## src/rtl/scc_pkg.sv

```systemverilog
// -----------------------------------------------------------------------------
// scc_pkg
// Shared types and constants for the memory/write-back stage.
//   mwb_state_t : stage FSM states (IDLE, MEM, WB)
//   FLAG_*      : bit positions of N, C, Z, V inside the 4-bit CPSR vector
// -----------------------------------------------------------------------------
package scc_pkg;

   typedef enum logic [1:0] {
      IDLE = 2'd0,
      MEM  = 2'd1,
      WB   = 2'd2
   } mwb_state_t;

   localparam int FLAG_N = 3;
   localparam int FLAG_C = 2;
   localparam int FLAG_Z = 1;
   localparam int FLAG_V = 0;

endpackage

```

## src/rtl/mem_wb_stage_cpsr_reg.sv

```systemverilog
// -----------------------------------------------------------------------------
// cpsr_reg
// 4-bit condition-flag register {N,C,Z,V} with write enable.
// Ports:
//   clk  in   clock
//   rst  in   asynchronous active-high reset (clears flags)
//   we   in   load d on the next rising edge
//   d    in   new flags
//   q    out  current flags
// -----------------------------------------------------------------------------
module cpsr_reg (
   input  logic       clk,
   input  logic       rst,
   input  logic       we,
   input  logic [3:0] d,
   output logic [3:0] q
);

   // NOTE: sequential state uses non-blocking (<=) so every flop samples
   // pre-edge values regardless of block ordering.
   always_ff @(posedge clk or posedge rst) begin
      if (rst)     q <= '0;
      else if (we) q <= d;
   end

endmodule

```

## src/rtl/mem_wb_stage.sv

```systemverilog
// -----------------------------------------------------------------------------
// mem_wb_stage
// Stage after execute: accepts one EX result per handshake, performs the
// optional data-memory load/store, drives the register-file write port and
// holds the CPSR flags. EX is stalled (in_ready low) while an access is
// outstanding; a timeout counter bounds the wait on mem_ready.
// Ports:
//   clk, rst                      clock, async active-high reset
//   in_valid / in_ready           EX handshake (ready only in IDLE)
//   in_result, in_flags(_we)      ALU result (+carry bit, unused) and flags
//   in_dest_reg, in_w_enable,
//   in_w_select, in_imm_value     register write control / immediate source
//   in_is_load, in_is_store,
//   in_addr, in_store_data        memory operation
//   mem_req/we/addr/wdata         memory request, held until mem_ready
//   mem_ready, mem_rdata          memory completion and read data
//   rf_we/waddr/wdata             register-file write port (one-cycle strobe)
//   cpsr_flags                    {N,C,Z,V}
//   bus_err                       sticky: an access timed out
//   retire                        one-cycle pulse per completed instruction
// -----------------------------------------------------------------------------
module mem_wb_stage
   import scc_pkg::*;
#(
   parameter int DATA_W      = 32,
   parameter int REG_ADDR_W  = 3,
   parameter int MEM_ADDR_W  = 16,
   parameter int MEM_TIMEOUT = 255
) (
   input  logic                  clk,
   input  logic                  rst,
   input  logic                  in_valid,
   output logic                  in_ready,
   input  logic [DATA_W:0]       in_result,
   input  logic [3:0]            in_flags,
   input  logic                  in_flags_we,
   input  logic [REG_ADDR_W-1:0] in_dest_reg,
   input  logic                  in_w_enable,
   input  logic                  in_w_select,
   input  logic [DATA_W-1:0]     in_imm_value,
   input  logic                  in_is_load,
   input  logic                  in_is_store,
   input  logic [DATA_W-1:0]     in_addr,
   input  logic [DATA_W-1:0]     in_store_data,
   output logic                  mem_req,
   output logic                  mem_we,
   output logic [MEM_ADDR_W-1:0] mem_addr,
   output logic [DATA_W-1:0]     mem_wdata,
   input  logic                  mem_ready,
   input  logic [DATA_W-1:0]     mem_rdata,
   output logic                  rf_we,
   output logic [REG_ADDR_W-1:0] rf_waddr,
   output logic [DATA_W-1:0]     rf_wdata,
   output logic [3:0]            cpsr_flags,
   output logic                  bus_err,
   output logic                  retire
);

   localparam int CNT_W = $clog2(MEM_TIMEOUT + 1);
   localparam logic [CNT_W-1:0] CNT_LAST = CNT_W'(MEM_TIMEOUT - 1);

   mwb_state_t            state, state_nxt;
   logic [CNT_W-1:0]      wait_cnt;
   logic                  lat_load;
   logic                  lat_wen;
   logic [REG_ADDR_W-1:0] lat_dest;
   logic                  accept;
   logic                  is_mem;
   logic                  unused_bits;

   // Carry-out and the pointer bits above the memory window are not used here.
   assign unused_bits = ^{in_result[DATA_W], in_addr[DATA_W-1:MEM_ADDR_W]};

   assign in_ready = (state == IDLE);
   assign accept   = in_valid & in_ready;
   assign is_mem   = in_is_load | in_is_store;
   // Decoded from state so an asynchronous reset drops the request at once.
   assign mem_req  = (state == MEM);

   always_ff @(posedge clk or posedge rst) begin
      if (rst) state <= IDLE;
      else     state <= state_nxt;
   end

   // NOTE: every signal written here gets a default first, so no path
   // through the case leaves it unassigned and no latch is inferred.
   always_comb begin
      state_nxt = state;
      unique case (state)
         IDLE: if (accept && is_mem) state_nxt = MEM;
         // mem_ready is tested before the timeout so it wins on the last cycle.
         MEM:  if (mem_ready)              state_nxt = lat_load ? WB : IDLE;
               else if (wait_cnt == CNT_LAST) state_nxt = IDLE;
         WB:   state_nxt = IDLE;
         default: state_nxt = IDLE;
      endcase
   end

   always_ff @(posedge clk or posedge rst) begin
      if (rst) begin
         mem_we    <= 1'b0;
         mem_addr  <= '0;
         mem_wdata <= '0;
         rf_we     <= 1'b0;
         rf_waddr  <= '0;
         rf_wdata  <= '0;
         bus_err   <= 1'b0;
         retire    <= 1'b0;
         wait_cnt  <= '0;
         lat_load  <= 1'b0;
         lat_wen   <= 1'b0;
         lat_dest  <= '0;
      end else begin
         rf_we  <= 1'b0;
         retire <= 1'b0;

         if (accept) begin
            if (is_mem) begin
               // Load takes priority when both load and store are flagged.
               mem_we    <= ~in_is_load;
               mem_addr  <= in_addr[MEM_ADDR_W-1:0];
               mem_wdata <= in_store_data;
               lat_load  <= in_is_load;
               lat_wen   <= in_w_enable;
               lat_dest  <= in_dest_reg;
               wait_cnt  <= '0;
            end else begin
               rf_we    <= in_w_enable;
               rf_waddr <= in_dest_reg;
               rf_wdata <= in_w_select ? in_imm_value : in_result[DATA_W-1:0];
               retire   <= 1'b1;
            end
         end

         if (state == MEM) begin
            if (mem_ready) begin
               // Load: write-back strobe and retire land in the WB cycle.
               // Store: retire lands in the IDLE cycle that follows.
               retire <= 1'b1;
               if (lat_load) begin
                  rf_we    <= lat_wen;
                  rf_waddr <= lat_dest;
                  rf_wdata <= mem_rdata;
               end
            end else if (wait_cnt == CNT_LAST) begin
               bus_err <= 1'b1;
            end else begin
               wait_cnt <= wait_cnt + 1'b1;
            end
         end
      end
   end

   cpsr_reg u_cpsr (
      .clk (clk),
      .rst (rst),
      .we  (accept & in_flags_we & ~is_mem),
      .d   (in_flags),
      .q   (cpsr_flags)
   );

endmodule

```

## config.mk

```make
export PLATFORM = asap7
export DESIGN_NAME = mem_wb_stage
export DESIGN_NICKNAME = d
export VERILOG_FILES = /design/src/rtl/scc_pkg.sv /design/src/rtl/mem_wb_stage_cpsr_reg.sv /design/src/rtl/mem_wb_stage.sv
export SDC_FILE = /design/constraint.sdc
export NUM_CORES = 1
export LEC_CHECK = 0
export ABC_AREA = 1
export BUFFER_PORTS_ARGS = -buffer_cell BUFx4_ASAP7_75t_R
export CAP_MARGIN = 40
export CORE_MARGIN = 2.5
export CORE_UTILIZATION = 25
export CORNER = WC
export DETAILED_ROUTE_END_ITERATION = 8
export SETUP_SLACK_MARGIN = 20.0
export SYNTH_ARGS = -nofsm -noshare
export SYNTH_HDL_FRONTEND = slang
export SYNTH_HIERARCHICAL = 1
export SYNTH_MINIMUM_KEEP_SIZE = 0
export SYNTH_SLANG_ARGS = --single-unit
```

## constraint.sdc

```tcl
# times in ps, capacitances in fF
create_clock -name clk -period 1395 [get_ports clk]
set_input_delay 69.75 -clock clk [delete_from_list [all_inputs] [get_ports clk]]
set_output_delay 69.75 -clock clk [all_outputs]
set_load 10 [all_outputs]
```

==> results.toml, run 1 <==
[floorplanning]
rows = 69
initial_utilization_pct = 25.7
dieHeight_um = 24.1
dieArea_sq_um = 580
core-area_sq_um = 354
ios = 270
die_w_um = 24.1

[sta]
hold_viol = 0
finalCritPeriodShare_pct = 38.4
fin_crit_ps = 536
maxSlewHeadroom_pct = 7.87
timing.fmax_ghz = 1.87
fin_skew_ps = 9.15
setup_viol = 0
grt_setup_unrepaired = "false"
final-max-slew-violation-count = 0
tns_ps = 0
worstMarginPinSlew_ps = 295

[clocking]
cts_htree_levels = 3
clk_path_buf_depth = 2
cts_root_buffer = "BUFx4"
clock-sinks = 106
ctsResizeCount = 0
cts_tree = "done"
clk_pin_slew_ps = 52
clkLatencyLatePin_ps = 105
cts-buffers-inserted = 9

[placement]
gp_congestion = 0.522
io_buffers = 252
hpwl_mm = 2.10
placed_cell_area_sq_um = 122

[pwr]
ir_drop_mv = 0.686
clockPowerShare_pct = 9.4
seqPwrFrac_pct = 28.7
swShare_pct = 50.4
p_comb_share_pct = 61.9
p_int_w = 0.000205
p_sw_w = 0.000209
power.leakage_nw = 1320
power_density_nw_per_um2 = 3180

[layout]
nets = 1246
final_util_pct = 36.9
drive_above_1_share_pct = 42.2
n_antenna_cell = 0
finalInstanceArea_sq_um = 131
areaGrowthSynthToFinish_pct = 43.4

[worst_hold_path]
hold_path.class = "input pin to register"

[setup_path]
crit_required_ps = 1469
critical_path_arrival_ps = 609
end_kind = "register"
start_kind = "register"
worstSetupPathType = "register to register"
worstPathMaxFanout = 21

[grt]
grt_pass1_wl_mm = 4.00
overflow = 0
grt_pass1_vias = 6847
grt_start_max_net_pins = 70
grt_usage_pct = 5.54

[drt]
wl_m3_mm = 1.21
route.m4.wl_um = 254
wl_mm = 2.63
drt_iter0_drc = 114
vias = 6814
wl_m2_um = 863
firstDrtPassIters = 4
ant_nets = 0
avgRoutedWirePerCell_um = 2.17
drc = 0
top_layer_used = "M5"
routed_via_density = 5.62

[synth]
synthDistinctLibCells = 25
yosysTopAreaCell = "DFFASRHQNx1"
syn_inst = 638
yosys_warnings = 33
post_synth.cell_area_avg_sq_um = 0.143
synthTopCellsByArea = "DFFASRHQNx1 (44%), NOR2x1 (9.4%), AOI21x1 (8.7%)"
ys_seq_area_share_pct = 44.2
syn_area_sq_um = 91.0
synth_top_area_share_pct = 44.2
ys_ff_latch = 106

[run]
max-cap-violations = 0

[run_status]
status = "completed"
## cell families after synthesis
kind of cell / synth area share (%)
xor gates and xnor gates: 0.176
and+or+nand+nor: 29.1
buffers and inverters: 10.2
DFF: 44.2
AOI/OAI and AO/OA: 16.3
other: 0.0961
## synth_stat cells (all sizes together)
library cell and count:
AOI22 2, NAND3 40, NOR3 2, BUF 34, TIEHI 2, XNOR2 1
OAI22 1, AO22 1, NAND2 56, INV 114, OAI21 12, AND4 1
AOI21 68, NOR2 102, AND2 40, DFFASRHQN 106, AO21 56
## final timing paths
check | endpoint | slack (ps) | start | cells after the start
setup / recovery | rf_wdata[26] | 859 | state[1] | 7
hold / removal | u_cpsr/q[2] | 21 | in_flags[2] | 4
setup reg to reg | rf_wdata[26] | 859 | state[1] | 7
hold reg to reg | u_cpsr/q[2] | 81 | u_cpsr/q[2] | 1
max in group asynchronous | wait_cnt[4] | 1134 | rst | 5
min in group asynchronous | u_cpsr/q[3] | 37 | rst | 4
## state kept, by name, indices dropped and copies added (netlist names)
register / flops
rf_wdata: 32
lat_load: 1
retire: 1
lat_dest: 3
mem_addr: 16
mem_we: 1
u_cpsr/q: 4
wait_cnt: 8
lat_wen: 1
rf_waddr: 3
bus_err: 1
state: 2
mem_wdata: 32
rf_we: 1
## power by group through the flow
stage | Combinational [W] | Clock, W | Sequential, W
final | 0.000257 | 0.0000389 | 0.000119
after global placement | 0.000256 | 0 | 0.000121
after CTS | 0.000261 | 0.0000412 | 0.000120
after floorplan | 0.000192 | 0 | 0.000120
after detailed placement | 0.000257 | 0 | 0.000122
after global routing | 0.000268 | 0.0000432 | 0.000121
## final cells by class
type | instances | area (sq um)
clock buffers | 9 | 0.919
clock inverters | 7 | 1.14
fillers | 1740 | 224
inverters | 114 | 5.15
multi-input cells | 382 | 41.5
flip-flops and latches | 106 | 40.2
well taps | 138 | 4.02
tie cells | 106 | 4.64
repair buffers | 350 | 33.0
## per-layer routing
| metal | GRT usage [%] | vias up |
|---|---|---|
| M1 | - | 2710 |
| M7 | 0 | - |
| M3 | 10.7 | 352 |
| M6 | 0 | 0 |
| M4 | 2.79 | 188 |
| M5 | 4.06 | 0 |
| M2 | 9.82 | 3564 |
## through the flow
step / total power (W) / std cells / hold WS (ps) / worst slack, ps
floorplan: 0.000312 / 742 / 54.3 / 847
finish: 0.000415 / 1212 / 21.1 / 859
global route: 0.000433 / 1212 / 8.45 / 831
CTS: 0.000422 / 1210 / 0.574 / 847
detailed placement: 0.000378 / 1104 / 82.6 / 860
global placement: 0.000377 / 1104 / 81.3 / 858
## placed cells by master, fill, tap and decap left out, types with 12 or more instances in the layout
master	synthesis	routed
AND2x2	40	40
AO21x1	56	56
AOI21x1	68	68
BUFx2	14	95
BUFx4	0	261
DFFASRHQNx1	106	106
INVx1	110	108
NAND2x1	22	22
NAND2x2	34	34
NAND3x1	39	39
NOR2x1	98	98
OAI21x1	12	12
TIEHIx1	2	106
## worst max-delay path: stages, from the launching register on
cell,delay [ps]
DFFASRHQNx1,136
INVx2,29
NOR2x2,24
NAND2x2,22
NOR2x2,77
BUFx2,126
AOI21x1,51
NAND2x2,23
## what timing repair did
item / CTS / global route
hold buffers: 90 / 2
hold endpoints to repair: 117 / 5
setup buffers: 0 / 0
Power figures use the tool's default switching activity.
==> run 2: changes to the inputs <==
clock period = 550 ps   (was 1395 ps; I/O delays follow)
==> run 2 against run 1 <==
Routed wire length rose by 3.7%. Critical path type unchanged. Sequential share of layout area fell by 2.4 points. Largest cell class is now buffers. Sequential cell count did not move. Count of clock-buffer cells in the layout rose by 1. Largest power group unchanged.
==> results.toml, run 2 (synthesis results as in run 1) <==
[grt]
grt_pass1_wl_mm = 4.19
grt_usage_pct = 5.73
grt_start_max_net_pins = 51
overflow = 0
grt_pass1_vias = 7617

[setup_path]
start_kind = "register"
critical_path_arrival_ps = 537
crit_top_cell = "NOR2x2"
crit_required_ps = 624
worstSetupPathType = "register to register"
worstPathMaxFanout = 37
reg2reg_setup_slack_ps = 87
path_cells = "INVx2, NOR2x2, NAND2x2, NOR2x2, BUFx5, AOI22x1, BUFx2, NAND2x1"
path_buf_inv = 3
ff2ff_path_depth = 8
crit_family = "buffers and inverters"
cpMaxStageDelayCell = "DFFASRHQNx1"
r2r_end = "rf_wdata[25]"
regToRegStartpoint = "state[1]"
cpPeakStageDelay_ps = 135
end_kind = "register"

[drt]
top_layer_used = "M5"
route.m4.wl_um = 248
avgRoutedWirePerCell_um = 2.02
wl_m2_um = 872
ant_nets = 0
routed_via_density = 5.56
wl_mm = 2.73
drc = 0
vias = 7512
wl_m3_mm = 1.30
drt_iter0_drc = 189
firstDrtPassIters = 4

[floorplanning]
die_w_um = 24.1
dieArea_sq_um = 580
ios = 270
rows = 69
initial_utilization_pct = 25.7
dieHeight_um = 24.1
core-area_sq_um = 354

[layout]
reg_top3 = "mem_wdata (32), rf_wdata (32), mem_addr (16)"
areaGrowthSynthToFinish_pct = 55.3
fillCellCount = 1745
finalInstanceArea_sq_um = 141
drive_above_1_share_pct = 48.8
n_antenna_cell = 0
nets = 1386
mostFrequentLayoutCells = "BUFx4 (261), BUFx2 (231), INVx1 (108)"
final_util_pct = 39.9
final_common_cell = "BUFx4"

[sta]
finalCritPeriodShare_pct = 84.1
grt_setup_unrepaired = "false"
final-max-slew-violation-count = 0
tns_ps = 0
hold_viol = 0
worstMarginPinSlew_ps = 195
fin_crit_ps = 463
maxSlewHeadroom_pct = 38.9
fin_skew_ps = 11.1
setup_ws_ps = 87.5
timing.fmax_ghz = 2.16
setup_viol = 0

[placement]
gp_congestion = 0.542
placed_cell_area_sq_um = 122
post-place-ws_ps = 118
io_buffers = 252
hpwl_mm = 2.14

[run_status]
status = "completed"

[clocking]
cts_root_buffer = "BUFx4"
ctsResizeCount = 0
cts_setup_buffers = 0
clkLatencyLatePin_ps = 105
hold_buffers = 221
clock-sinks = 106
cts_htree_levels = 3
clk_path_buf_depth = 2
clk_pin_slew_ps = 55
cts-buffers-inserted = 9
cts_tree = "done"

[pwr]
power_density_nw_per_um2 = 7620
power.total_w = 0.00108
power.leakage_nw = 1480
ir_drop_mv = 1.87

[worst_hold_path]
hold_path.class = "input pin to register"
holdPathStages = 6
min_to = "rf_wdata[20]"
min_from = "in_result[20]"

[run]
max-cap-violations = 0
[run 2: cell count changes in the layout (fill, tap and decap cells not counted)]
cell | before | now
BUFx5 | 1 | 2
INVx3 | 2 | 0
BUFx2 | 95 | 231
BUFx6f | 1 | 4
INVx8 | 1 | 0
CKINVDCx5p33 | 2 | 1
CKINVDCx6p67 | 0 | 2
INVx5 | 1 | 2
BUFx8 | 0 | 1
[run 2: power breakdown]
part | internal (W) | switching, W
Clock | 0.0000351 | 0.0000690
Sequential | 0.000263 | 0.0000399
Combinational | 0.000241 | 0.000428
[run 2: per-stage QoR]
step                      cells  hold WS, ps
after global routing       1352        0.482
final                      1352         7.91
after CTS                  1345         3.17
after global placement     1108         57.5
after detailed placement   1108         57.3
after floorplan             742         12.1
[run 2: final cells by class]
type	instances	area [sq um]	area share, %
timing repair buffer	490	43.5	30.7
multi-input combinational	382	41.5	29.3
sequential	106	40.2	28.4
inverter	114	5.15	3.64
tie	106	4.64	3.28
tap	138	4.02	2.85
clock inverter	6	1.33	0.939
clock buffer	10	1.09	0.774
[run 2: tightest hold or removal path, delay by kind of cell]
kind            cells  cell delay, ps
compound gates      2              29
buf+inv             2              58
simple gates        2              25
[run 2: how the worst max path moves through the flow]
| stage | startpoint | to | slack [ps] | depth (start not counted) |
|---|---|---|---|---|
| after floorplan | rst | bus_err | 44 | 1 |
| after global placement | state[1] | rf_wdata[3] | 124 | 7 |
| after detailed placement | state[1] | mem_addr[6] | 118 | 5 |
| after CTS | state[1] | rf_wdata[7] | 93 | 8 |
| after global routing | state[1] | rf_wdata[6] | 66 | 8 |
| final | state[1] | rf_wdata[25] | 87 | 8 |
[run 2: layer usage]
| metal | vias up | global-route usage [%] |
|---|---|---|
| M7 | - | 0 |
| M6 | 0 | 0 |
| M5 | 0 | 3.82 |
| M4 | 187 | 2.59 |
| M3 | 377 | 11.7 |
| M2 | 3958 | 10.1 |
| M1 | 2990 | - |
==> run 3: changes to the inputs <==
ABC_AREA = 0   (was 1)
clock period = 420 ps   (was 550 ps; I/O delays follow)
==> run 3 against run 2 <==
Synthesized cell count fell by 6.7%. Sequential power rose by 42%. Design area fell by 4.2%. Critical path depth fell by 1. Combinational power rose by 44%. Area after synthesis fell by 11%. Clock power rose by 26%. Core utilization rose by 3.1 points. Largest power group unchanged.
==> results.toml, run 3 <==
[run_status]
status = "completed"

[layout]
final_common_cell = "BUFx4"
drive_above_1_share_pct = 60.6
reg_top3 = "mem_wdata (32), rf_wdata (32), mem_addr (16)"
n_antenna_cell = 0
regArea_sq_um = 40.2
multi_input_area_sq_um = 34.9
nets = 1333
fillCellCount = 1571
areaGrowthSynthToFinish_pct = 67.0
mostFrequentLayoutCells = "BUFx4 (259), BUFx2 (199), INVx1 (110)"

[setup_path]
worstPathMaxFanout = 8
r2r_end = "rf_wdata[2]"
start_kind = "register"
crit_required_ps = 493
end_kind = "register"
regToRegStartpoint = "state[1]"
ff2ff_path_depth = 7
critical_path_arrival_ps = 484
worstSetupPathType = "register to register"
reg2reg_setup_slack_ps = 9

[drt]
firstDrtPassIters = 4
ant_nets = 0
vias = 7645
wl_m3_mm = 1.19
drt_iter0_drc = 78
wl_mm = 2.97
routed_via_density = 5.92
top_layer_used = "M5"
wl_m2_mm = 1.15
route.m4.wl_um = 521
drc = 0
avgRoutedWirePerCell_um = 2.30

[grt]
overflow = 0
grt_pass1_vias = 7055
grt_start_max_net_pins = 44
grt_pass1_wl_mm = 4.18
grt_usage_pct = 6.26

[clocking]
cts_tree = "done"
cts_root_buffer = "BUFx4"
cts_htree_levels = 3
cts-buffers-inserted = 9
clock-sinks = 106
clk_pin_slew_ps = 50
clk_path_buf_depth = 2
clkLatencyLatePin_ps = 100

[synth]
synthAdderAreaFrac_pct = 0
synth_top_area_share_pct = 49.5
yosys.area_share.simple_pct = 14.1
synth_ff_type = "DFFASRHQNx1"
synth_compound_gate_area_share_pct = 25.9
synth_comb_area_leader = "compound AO/OA/AOI/OAI gates"
syn_area_sq_um = 81.1
synth_xor_area_share_pct = 0
synthArstFlopShare_pct = 100
ys_ff_latch = 106
synthTopCellsByArea = "DFFASRHQNx1 (50%), AO21x1 (8.0%), OA21x2 (7.2%)"
yosysTopAreaCell = "DFFASRHQNx1"
ys_seq_area_share_pct = 49.5
yosys_warnings = 33
synth_commonest_cells = "INVx1 (111), DFFASRHQNx1 (106), AO21x1 (74), NAND2x1 (61), OA21x2 (57)"
syn_inst = 595
synth_most_common_cell = "INVx1"
post_synth.cell_area_avg_sq_um = 0.136
synthDistinctLibCells = 27

[sta]
maxSlewHeadroom_pct = 44.7
finalCritPeriodShare_pct = 97.9
timing.fmax_ghz = 2.43
whs_ps = 6.77
fin_skew_ps = 7.58
fin_crit_ps = 411
final-max-slew-violation-count = 0
hold_viol = 0
setup_ws_ps = 9.03
setup_viol = 0
grt_setup_unrepaired = "true"
worstMarginPinSlew_ps = 177

[floorplanning]
ios = 270
dieHeight_um = 23.0
initial_utilization_pct = 25.8
core-area_sq_um = 315
rows = 65
dieArea_sq_um = 530
die_w_um = 23.0

[pwr]
power_density_nw_per_um2 = 11300
power.leakage_nw = 1450
ir_drop_mv = 2.25

[worst_hold_path]
hold_path.class = "input pin to register"
holdPathStages = 4
min_from = "mem_rdata[21]"
min_to = "rf_wdata[21]"

[placement]
gp_congestion = 0.544
io_buffers = 252
hpwl_mm = 2.16
post-place-ws_ps = 10.1

[run]
max-cap-violations = 0
run 3: cell count changes after synthesis, sizes merged, moves of 8 or more:
cell	change
OA211	+36
AOI21	-62
OR3	+8
OAI21	-9
AND3	+8
NOR2	-99
OA21	+57
NAND3	-40
AO21	+45
run 3: where the power goes:
group / switching (W) / internal [W] / total [W] / leakage, nW
clock network: 0.0000852 / 0.0000454 / 0.000131 / 28.3
logic: 0.000560 / 0.000403 / 0.000964 / 1150
registers: 0.0000637 / 0.000366 / 0.000430 / 266
run 3: metrics by stage:
step / cells / power [W] / cell area [sq um] / setup TNS (ps) / util [%]
final: 1291 / 0.00152 / 135 / 0 / 43.1
after global routing: 1291 / 0.00158 / 135 / -52.4 / 43.1
after CTS: 1269 / 0.00149 / 130 / 0 / 41.4
after detailed placement: 1066 / 0.00133 / 114 / 0 / 36.3
after global placement: 1066 / 0.00133 / 114 / 0 / 36.3
after floorplan: 699 / 0.00109 / 85.7 / 0 / -
run 3: timing repair:
item                                    CTS  global route
hold buffers                            185             1
setup buffers                             2             9
endpoints found under the setup margin   76            92
pin swaps                                 1            46
gates resized for setup                   9            74
cloned                                    0            12
hold endpoints to repair                140             1
run 3: per-layer routing:
metal | vias up | global-route usage (%)
M7 | - | 0
M6 | 0 | 0
M5 | 0 | 1.76
M4 | 86 | 5.35
M3 | 544 | 10.0
M2 | 4078 | 14.0
M1 | 2937 | -
run 3: cell families (layout without fill, tap and decap cells):
logic type / count (synthesis) / count (layout)
AOI/OAI and AO/OA: 208 / 209
DFF: 106 / 106
buffers and inverters: 152 / 613
other: 2 / 106
and+or+nand+nor: 127 / 127
run 3: critical path, stage by stage, from the launching register on:
cell         delay, ps
DFFASRHQNx1        108
BUFx3               41
AND3x4              53
BUFx6f              32
NAND2x2             37
BUFx6f              45
OA211x2             40
AO21x2              24
run 3: worst max path at each step:
stage,to,start
finish,rf_wdata[2],state[1]
global route,mem_wdata[3],state[1]
CTS,mem_addr[7],state[1]
detailed placement,rf_waddr[1],state[1]
global placement,wait_cnt[1],state[1]
floorplan,u_cpsr/q[0],state[1]
run 3: layout make-up:
cell class              instances  share of cell area [%]
well taps                     130                    2.80
clock buffers                  10                   0.829
flip-flops and latches        106                    29.7
repair buffers                484                    33.1
clock inverters                 6                   0.732
inverters                     113                    3.70
tie cells                     106                    3.42
multi-input cells             336                    25.8
